==> config.mk <==
export PLATFORM = asap7
export DESIGN_NAME = pong_engine_flat
export DESIGN_NICKNAME = d
export VERILOG_FILES = /design/src/rtl/pong_pkg.sv /design/src/rtl/pong_if.sv /design/src/rtl/pong_paddle.sv /design/src/rtl/pong_engine.sv /design/src/flat_wrapper.sv
export SDC_FILE = /design/constraint.sdc
export NUM_CORES = 1
export LEC_CHECK = 0
export CORE_MARGIN = 2.5
export CORE_UTILIZATION = 56
export CORNER = BC
export DETAILED_ROUTE_END_ITERATION = 12
export DONT_BUFFER_PORTS = 1
export PLACE_DENSITY_LB_ADDON = 0.2
export SYNTH_ARGS = -nofsm -noshare
export SYNTH_HDL_FRONTEND = slang
export SYNTH_SLANG_ARGS = --single-unit
==> constraint.sdc <==
# times in ps, capacitances in fF
create_clock -name clk -period 404 [get_ports clk]
set_input_delay 101 -clock clk [delete_from_list [all_inputs] [get_ports clk]]
set_output_delay 101 -clock clk [all_outputs]
set_load 10 [all_outputs]
==> src/rtl/pong_pkg.sv <==
// Shared types, default geometry and helpers for the two-player pong core.
package pong_pkg;

  typedef enum logic [1:0] {
    IDLE  = 2'd0,
    PLAY  = 2'd1,
    POINT = 2'd2,
    OVER  = 2'd3
  } game_state_t;

  localparam int DEF_POS_W        = 10;
  localparam int DEF_SCREEN_W     = 640;
  localparam int DEF_SCREEN_H     = 480;
  localparam int DEF_BALL_SIZE    = 10;
  localparam int DEF_PADDLE_W     = 10;
  localparam int DEF_PADDLE_H     = 60;
  localparam int DEF_BALL_SPEED   = 2;
  localparam int DEF_PADDLE_SPEED = 2;
  localparam int DEF_TICK_DIV     = 50000;
  localparam int DEF_SCORE_W      = 4;
  localparam int DEF_WIN_SCORE    = 9;
  localparam int DEF_HOLD_TICKS   = 60;

  // Minimum 1 bit so single-value counters still elaborate.
  function automatic int clog2(input int v);
    int r;
    r = 1;
    while ((1 << r) < v) r++;
    return r;
  endfunction

endpackage

==> src/rtl/pong_if.sv <==
// Player controls in, game view (positions, scores, status) out.
interface pong_if #(
  parameter int POS_W   = pong_pkg::DEF_POS_W,
  parameter int SCORE_W = pong_pkg::DEF_SCORE_W
) ();
  import pong_pkg::*;

  logic               p1_up, p1_down, p2_up, p2_down, serve;
  logic [POS_W-1:0]   ball_x, ball_y, paddle1_y, paddle2_y;
  logic [SCORE_W-1:0] score1, score2;
  game_state_t        game_state;
  logic               point_p1, point_p2, tick;

  modport slave (
    input  p1_up, p1_down, p2_up, p2_down, serve,
    output ball_x, ball_y, paddle1_y, paddle2_y, score1, score2,
           game_state, point_p1, point_p2, tick
  );

  modport master (
    output p1_up, p1_down, p2_up, p2_down, serve,
    input  ball_x, ball_y, paddle1_y, paddle2_y, score1, score2,
           game_state, point_p1, point_p2, tick
  );
endinterface

==> src/rtl/pong_paddle.sv <==
// One paddle: top-edge register moved on frame ticks, clamped to the playfield.
module pong_paddle #(
  parameter int POS_W        = 10,
  parameter int SCREEN_H     = 480,
  parameter int PADDLE_H     = 60,
  parameter int PADDLE_SPEED = 2
) (
  input  logic             clk,
  input  logic             rst_n,
  input  logic             tick,
  input  logic             freeze,
  input  logic             up,
  input  logic             down,
  output logic [POS_W-1:0] y
);
  typedef logic [POS_W:0] ext_t;

  localparam ext_t             Y_MAX = ext_t'(SCREEN_H - PADDLE_H);
  localparam ext_t             SPD   = ext_t'(PADDLE_SPEED);
  localparam logic [POS_W-1:0] Y_RST = POS_W'((SCREEN_H - PADDLE_H) / 2);
  localparam logic [POS_W-1:0] STEP  = POS_W'(PADDLE_SPEED);

  ext_t y_dn;
  assign y_dn = ext_t'(y) + SPD;

  always_ff @(posedge clk or negedge rst_n) begin
    if (!rst_n) begin
      y <= Y_RST;
    end else if (tick && !freeze && (up ^ down)) begin
      if (up) y <= (ext_t'(y) >= SPD) ? y - STEP : '0;
      else    y <= (y_dn > Y_MAX) ? Y_MAX[POS_W-1:0] : y_dn[POS_W-1:0];
    end
  end
endmodule

==> src/rtl/pong_engine.sv <==
// Two-player pong core: frame tick, ball motion, paddle collision, scoring and game FSM.
module pong_engine
  import pong_pkg::*;
#(
  parameter int POS_W        = DEF_POS_W,
  parameter int SCREEN_W     = DEF_SCREEN_W,
  parameter int SCREEN_H     = DEF_SCREEN_H,
  parameter int BALL_SIZE    = DEF_BALL_SIZE,
  parameter int PADDLE_W     = DEF_PADDLE_W,
  parameter int PADDLE_H     = DEF_PADDLE_H,
  parameter int BALL_SPEED   = DEF_BALL_SPEED,
  parameter int PADDLE_SPEED = DEF_PADDLE_SPEED,
  parameter int TICK_DIV     = DEF_TICK_DIV,
  parameter int SCORE_W      = DEF_SCORE_W,
  parameter int WIN_SCORE    = DEF_WIN_SCORE,
  parameter int HOLD_TICKS   = DEF_HOLD_TICKS
) (
  input  logic  clk,
  input  logic  rst_n,
  pong_if.slave io
);
  localparam int CW = clog2(TICK_DIV);
  localparam int HW = clog2(HOLD_TICKS);

  typedef logic [POS_W+1:0] ext_t;
  typedef logic [POS_W-1:0] pos_t;

  localparam pos_t X_CTR   = pos_t'((SCREEN_W - BALL_SIZE) / 2);
  localparam pos_t Y_CTR   = pos_t'((SCREEN_H - BALL_SIZE) / 2);
  localparam pos_t X_LEFT  = pos_t'(PADDLE_W);
  localparam pos_t X_RIGHT = pos_t'(SCREEN_W - PADDLE_W - BALL_SIZE);
  localparam pos_t Y_BOT   = pos_t'(SCREEN_H - BALL_SIZE);
  localparam pos_t STEP    = pos_t'(BALL_SPEED);
  localparam ext_t E_BS    = ext_t'(BALL_SIZE);
  localparam ext_t E_SPD   = ext_t'(BALL_SPEED);
  localparam ext_t E_PH    = ext_t'(PADDLE_H);
  localparam ext_t E_H     = ext_t'(SCREEN_H);
  localparam ext_t L_LIM   = ext_t'(PADDLE_W + BALL_SPEED);
  localparam ext_t R_LIM   = ext_t'(SCREEN_W - PADDLE_W);
  localparam logic [CW-1:0]      CNT_LAST  = CW'(TICK_DIV - 1);
  localparam logic [HW-1:0]      HOLD_LAST = HW'(HOLD_TICKS - 1);
  localparam logic [SCORE_W-1:0] WIN       = SCORE_W'(WIN_SCORE);

  logic [CW-1:0]      cnt;
  logic [HW-1:0]      hold_cnt;
  logic               tick, serve_req, dir_x, dir_y, freeze;
  pos_t               ball_x, ball_y, ny;
  logic               ndy;
  logic [SCORE_W-1:0] score1, score2;
  game_state_t        state;
  logic               point_p1, point_p2;

  logic [1:0][POS_W-1:0] pad_y;
  logic [1:0]            pad_up, pad_dn;

  assign tick   = (cnt == CNT_LAST);
  assign freeze = (state == OVER);
  assign pad_up = {io.p2_up, io.p1_up};
  assign pad_dn = {io.p2_down, io.p1_down};

  for (genvar i = 0; i < 2; i++) begin : g_pad
    pong_paddle #(
      .POS_W(POS_W), .SCREEN_H(SCREEN_H), .PADDLE_H(PADDLE_H), .PADDLE_SPEED(PADDLE_SPEED)
    ) u_pad (
      .clk(clk), .rst_n(rst_n), .tick(tick), .freeze(freeze),
      .up(pad_up[i]), .down(pad_dn[i]), .y(pad_y[i])
    );
  end

  ext_t bx, by, p1, p2;
  logic hit1, hit2, at_left, at_right;
  assign bx       = ext_t'(ball_x);
  assign by       = ext_t'(ball_y);
  assign p1       = ext_t'(pad_y[0]);
  assign p2       = ext_t'(pad_y[1]);
  assign hit1     = (by + E_BS > p1) && (by < p1 + E_PH);
  assign hit2     = (by + E_BS > p2) && (by < p2 + E_PH);
  assign at_left  = !dir_x && (bx < L_LIM);
  assign at_right = dir_x && (bx + E_BS + E_SPD > R_LIM);

  // Vertical step with wall clamp; applied on every PLAY tick, miss ticks included.
  always_comb begin
    ny  = ball_y;
    ndy = dir_y;
    if (!dir_y) begin
      if (by < E_SPD) begin ny = '0; ndy = 1'b1; end
      else ny = ball_y - STEP;
    end else if (by + E_BS + E_SPD > E_H) begin
      ny = Y_BOT; ndy = 1'b0;
    end else ny = ball_y + STEP;
  end

  always_ff @(posedge clk or negedge rst_n) begin
    if (!rst_n) begin
      cnt       <= '0;
      hold_cnt  <= '0;
      serve_req <= 1'b0;
      ball_x    <= X_CTR;
      ball_y    <= Y_CTR;
      dir_x     <= 1'b1;
      dir_y     <= 1'b1;
      score1    <= '0;
      score2    <= '0;
      state     <= IDLE;
      point_p1  <= 1'b0;
      point_p2  <= 1'b0;
    end else begin
      point_p1 <= 1'b0;
      point_p2 <= 1'b0;
      cnt      <= tick ? '0 : cnt + 1'b1;
      // A pending request is consumed by the next tick; a press on a tick with none pending waits for the following one.
      if (tick && serve_req) serve_req <= 1'b0;
      else if (io.serve && (state == IDLE || state == OVER)) serve_req <= 1'b1;
      if (tick) begin
        case (state)
          IDLE: if (serve_req) begin
            state <= PLAY;
            dir_y <= ~dir_y;
          end
          PLAY: begin
            ball_y <= ny;
            dir_y  <= ndy;
            if (at_left) begin
              if (hit1) begin
                ball_x <= X_LEFT;
                dir_x  <= 1'b1;
              end else begin
                if (score2 != WIN) score2 <= score2 + 1'b1;
                point_p2 <= 1'b1;
                dir_x    <= 1'b0;
                hold_cnt <= '0;
                state    <= POINT;
              end
            end else if (at_right) begin
              if (hit2) begin
                ball_x <= X_RIGHT;
                dir_x  <= 1'b0;
              end else begin
                if (score1 != WIN) score1 <= score1 + 1'b1;
                point_p1 <= 1'b1;
                dir_x    <= 1'b1;
                hold_cnt <= '0;
                state    <= POINT;
              end
            end else begin
              ball_x <= dir_x ? ball_x + STEP : ball_x - STEP;
            end
          end
          POINT: if (hold_cnt == HOLD_LAST) begin
            if (score1 == WIN || score2 == WIN) state <= OVER;
            else begin
              state  <= IDLE;
              ball_x <= X_CTR;
              ball_y <= Y_CTR;
            end
          end else hold_cnt <= hold_cnt + 1'b1;
          OVER: if (serve_req) begin
            score1 <= '0;
            score2 <= '0;
            ball_x <= X_CTR;
            ball_y <= Y_CTR;
            dir_x  <= 1'b1;
            state  <= IDLE;
          end
          default: state <= IDLE;
        endcase
      end
    end
  end

  assign io.ball_x     = ball_x;
  assign io.ball_y     = ball_y;
  assign io.paddle1_y  = pad_y[0];
  assign io.paddle2_y  = pad_y[1];
  assign io.score1     = score1;
  assign io.score2     = score2;
  assign io.game_state = state;
  assign io.point_p1   = point_p1;
  assign io.point_p2   = point_p2;
  assign io.tick       = tick;
endmodule

==> src/flat_wrapper.sv <==
// flat-port wrapper written by rule: the top's interface ports become plain ports
module pong_engine_flat import pong_pkg::*;
#(
  parameter int POS_W        = DEF_POS_W,
  parameter int SCREEN_W     = DEF_SCREEN_W,
  parameter int SCREEN_H     = DEF_SCREEN_H,
  parameter int BALL_SIZE    = DEF_BALL_SIZE,
  parameter int PADDLE_W     = DEF_PADDLE_W,
  parameter int PADDLE_H     = DEF_PADDLE_H,
  parameter int BALL_SPEED   = DEF_BALL_SPEED,
  parameter int PADDLE_SPEED = DEF_PADDLE_SPEED,
  parameter int TICK_DIV     = DEF_TICK_DIV,
  parameter int SCORE_W      = DEF_SCORE_W,
  parameter int WIN_SCORE    = DEF_WIN_SCORE,
  parameter int HOLD_TICKS   = DEF_HOLD_TICKS
)
  (clk, rst_n, io_p1_up, io_p1_down, io_p2_up, io_p2_down, io_serve, io_ball_x, io_ball_y, io_paddle1_y, io_paddle2_y, io_score1, io_score2, io_game_state, io_point_p1, io_point_p2, io_tick);
  pong_if #(.POS_W(POS_W), .SCORE_W(SCORE_W)) io_i ();
  input  logic clk;
  input  logic rst_n;
  input wire logic [$bits(io_i.p1_up)-1:0] io_p1_up;
  input wire logic [$bits(io_i.p1_down)-1:0] io_p1_down;
  input wire logic [$bits(io_i.p2_up)-1:0] io_p2_up;
  input wire logic [$bits(io_i.p2_down)-1:0] io_p2_down;
  input wire logic [$bits(io_i.serve)-1:0] io_serve;
  output wire logic [$bits(io_i.ball_x)-1:0] io_ball_x;
  output wire logic [$bits(io_i.ball_y)-1:0] io_ball_y;
  output wire logic [$bits(io_i.paddle1_y)-1:0] io_paddle1_y;
  output wire logic [$bits(io_i.paddle2_y)-1:0] io_paddle2_y;
  output wire logic [$bits(io_i.score1)-1:0] io_score1;
  output wire logic [$bits(io_i.score2)-1:0] io_score2;
  output wire logic [$bits(io_i.game_state)-1:0] io_game_state;
  output wire logic [$bits(io_i.point_p1)-1:0] io_point_p1;
  output wire logic [$bits(io_i.point_p2)-1:0] io_point_p2;
  output wire logic [$bits(io_i.tick)-1:0] io_tick;
  assign io_i.p1_up = io_p1_up;
  assign io_i.p1_down = io_p1_down;
  assign io_i.p2_up = io_p2_up;
  assign io_i.p2_down = io_p2_down;
  assign io_i.serve = io_serve;
  assign io_ball_x = io_i.ball_x;
  assign io_ball_y = io_i.ball_y;
  assign io_paddle1_y = io_i.paddle1_y;
  assign io_paddle2_y = io_i.paddle2_y;
  assign io_score1 = io_i.score1;
  assign io_score2 = io_i.score2;
  assign io_game_state = io_i.game_state;
  assign io_point_p1 = io_i.point_p1;
  assign io_point_p2 = io_i.point_p2;
  assign io_tick = io_i.tick;
  pong_engine #(.POS_W(POS_W), .SCREEN_W(SCREEN_W), .SCREEN_H(SCREEN_H), .BALL_SIZE(BALL_SIZE), .PADDLE_W(PADDLE_W), .PADDLE_H(PADDLE_H), .BALL_SPEED(BALL_SPEED), .PADDLE_SPEED(PADDLE_SPEED), .TICK_DIV(TICK_DIV), .SCORE_W(SCORE_W), .WIN_SCORE(WIN_SCORE), .HOLD_TICKS(HOLD_TICKS)) u_core (.clk(clk), .rst_n(rst_n), .io(io_i));
endmodule
==> results.md <==
* Fmax at 2.81 GHz
* Port bufs at 0
* Overall Global Routing Usage at 0.0808
* Vias in the first global route at 7132
* Iter 0 DRT Violations at 240
* Final WL at 2350 µm
* CP max FO at 9
* Status: completed
* Ant diodes at 0
* Worst-skew pair later-pin latency at 50 ps
* Root buffer cell: BUFx4
* Hold buffers post-CTS at 0
* Post-cts resize count at 0
* CP Class: register to register
* Netlist cell types at 46
* # rows at 49
* Worst-case vdd ir drop at 1.59 mV
* DR pass1 iterations at 4
* Detail Placement HPWL at 1800 µm
* RSZ-0062 raised after global routing: no
* Post-DR vias/cell at 8.11
* Setup skew after layout at 4.35 ps
* Number of synthesized register bits at 75
* Synthesis Warnings at 1
* Worst slew margin at 0.695
* GPL Wtd Cong at 0.606
* Global-route wire length before repair at 3700 µm
* Post-DRT Antenna Nets at 0
* Ys flop type: DFFASRHQNx1
* Slew Limit Fails at 0
* Multi-input combinational cell area at 64.8 µm²
* Crit path required time at 440 ps
* Via count at 8130
* Initial Util at 0.576
* # fillers at 997
* MaxCap Viol Count at 0
* Syn_area_per_cell at 0.123 µm²
* Ys async rst share at 1.00
* Final Cycle Share at 0.881
* TritonCTS buffer count at 9
* CTS tree: done
* # Post-CTS Setup Buffers at 0
* Die width at 18.5 µm
* Core Footprint at 178 µm²
* Die Area at 343 µm²
* Fin crit period at 356 ps
* Worst Setup Start Kind: register
* Register area at 28.4 µm²
* Worst Setup End Kind: register
* DR WL/cell at 2.34 µm
* Number of remaining DRC errors at 0
* Mapped Cells at 834
* Crit path DAT at 392 ps
* Fin. Hold Viols at 0
* Maximum number of pins on one net before global-route repair at 76
* Sequential share of the synthesized area at 0.278
* H-tree Lvls at 3
* CTS Buffer Depth at 2
* Mapped cell area at 102 µm²
* Total global routing overflow at 0
* Worst hold path type: primary input to async pin
* Clock sink total at 75
* I/O pin count at 60
* Pre-CTS setup slack at 55.3 ps
* Final WS setup at 48.2 ps
* Leak Pwr at 68.8 nW
* Synth-to-Final Area Change at 6.51%
* Setup TNS at 0 ps
* Clk slew on worst S/H paths at 21 ps
* Final nets at 910
* Share of cells above drive strength 1 at 0.284
* Pwr dens at 3540 nW/µm²
* DIE HEIGHT at 18.5 µm
* Setup-failing EPs final at 0
* Worst-margin pin slew at 97.5 ps
-- worst paths after layout --
path | end | depth (start not counted) | start | slack (ps)
max in group asynchronous | u_core.io.ball_y[6] | 0 | rst_n | 332
min in group clk | u_core.cnt[0] | 0 | u_core.cnt[0] | 41
worst max-delay path | u_core.io.score1[3] | 11 | u_core.io.ball_y[3] | 48
worst min register to register | u_core.cnt[0] | 0 | u_core.cnt[0] | 41
worst min-delay path | u_core.hold_cnt[4] | 0 | rst_n | 32
worst max register to register | u_core.io.score1[3] | 11 | u_core.io.ball_y[3] | 48
-- routing by layer --
layer,routed length (µm),vias up,GRT usage
M4,301,53,0.0285
M5,46,0,0.0146
M6,0,0,0
M1,-,2984,-
M3,1180,578,0.165
M2,817,4515,0.183
M7,0,-,0
-- report_power, final --
| group | internal, W | leakage (nW) | switching, W |
|---|---|---|---|
| sequential | 0.000171 | 7.98 | 0.00000268 |
| clock | 0.0000652 | 1.15 | 0.000117 |
| combinational | 0.0000107 | 59.7 | 0.0000196 |
| total | 0.000247 | 68.8 | 0.000139 |
-- cell families (layout without fill, tap and decap cells) --
kind of cell / count (synthesis) / count (layout) / share of synthesized area
flip-flops: 75 / 75 / 0.278
buffers and inverters: 152 / 147 / 0.0887
adder cells (fa/ha/maj): 8 / 8 / 0.0131
AO/OA/AOI/OAI: 284 / 284 / 0.311
other: 2 / 77 / 0.000854
AND/OR/NAND/NOR: 275 / 275 / 0.249
XOR/XNOR: 38 / 38 / 0.0598
-- stage by stage --
| stage | std cells | power (W) | util | cell area [µm²] | hold slack [ps] |
|---|---|---|---|---|---|
| 5_1_grt | 1002 | 0.000396 | 0.613 | 109 | 30.0 |
| 2_1_floorplan | 909 | 0.000209 | - | 106 | 40.5 |
| 3_5_place_dp | 986 | 0.000209 | 0.603 | 107 | 42.9 |
| 6_report | 1002 | 0.000387 | 0.613 | 109 | 31.8 |
| 3_3_place_gp | 986 | 0.000209 | 0.603 | 107 | 41.9 |
| 4_1_cts | 1002 | 0.000387 | 0.613 | 109 | 34.2 |
-- sequential cells by signal (all words and copies together) (netlist names) --
signal                cells
u_core.serve_req          1
u_core.io.score2          4
u_core.dir_x              1
u_core.io.point_p2        1
u_core.io.score1          4
u_core.cnt               16
u_core.dir_y              1
u_core.g_pad.u_pad.y     18
u_core.io.ball_x         10
u_core.io.point_p1        1
u_core.io.ball_y         10
u_core.hold_cnt           6
u_core.io.game_state      2
-- area by class of cell --
class,count,area share
Timing Repair Buffer,47,0.0377
Inverter,84,0.0343
Clock buffer,9,0.00842
Sequential cell,75,0.261
Tap cell,98,0.0262
Tie cell,77,0.0309
Multi-Input combinational cell,605,0.594
Clock inverter,7,0.00762
-- cell usage after synthesis (9+ instances only) --
cell type    count  area (µm²)
OR2x2           20        1.75
BUFx2           58        4.23
AND2x2          32        2.80
XNOR2x2         22        3.53
OA21x2          55        5.61
OR4x1           12        1.22
AND4x1          20        2.04
OR3x1           55        4.81
AO21x1          89        7.79
XOR2x2          14        2.25
OAI21x1         31        3.62
INVx1           79        3.46
AOI211x1         9        1.57
NAND2x1         46        4.02
NOR2x1          27        2.36
OA211x2         21        2.45
AND3x1          45        3.94
AO32x1          11        1.28
AOI21x1         23        2.68
DFFASRHQNx1     75        28.4
-- placed cells by master (no fill, tap or decap), types with 4 or more instances in the layout --
| cell | n |
|---|---|
| AO21x1 | 89 |
| INVx1 | 79 |
| DFFASRHQNx1 | 75 |
| TIEHIx1 | 75 |
| OR3x1 | 55 |
| OA21x2 | 55 |
| BUFx3 | 47 |
| NAND2x1 | 46 |
| AND3x1 | 45 |
| AND2x2 | 32 |
| OAI21x1 | 31 |
| NOR2x1 | 27 |
| AOI21x1 | 23 |
| XNOR2x2 | 22 |
| OA211x2 | 21 |
| OR2x2 | 20 |
| AND4x1 | 20 |
| XOR2x2 | 14 |
| OR4x1 | 12 |
| AO32x1 | 11 |
| AOI211x1 | 9 |
| BUFx4 | 9 |
| OA22x2 | 8 |
| AO22x1 | 8 |
| AO221x1 | 8 |
| OR5x1 | 6 |
| OAI22x1 | 6 |
| INVx2 | 5 |
| NOR3x1 | 4 |
| MAJx2 | 4 |
| FAx1 | 4 |
-- critical path, cell delays in order, from the launching register on --
cell and delay, ps:
DFFASRHQNx1 64, OAI21x1 15, AND4x1 41, FAx1 46, AOI21x1 19, AND4x1 23
AO221x1 25, OA21x2 23, NOR2x1 13, OR5x1 42, XNOR2x1 10, AND2x2 18
No activity file was read; power rests on OpenSTA's default activity.
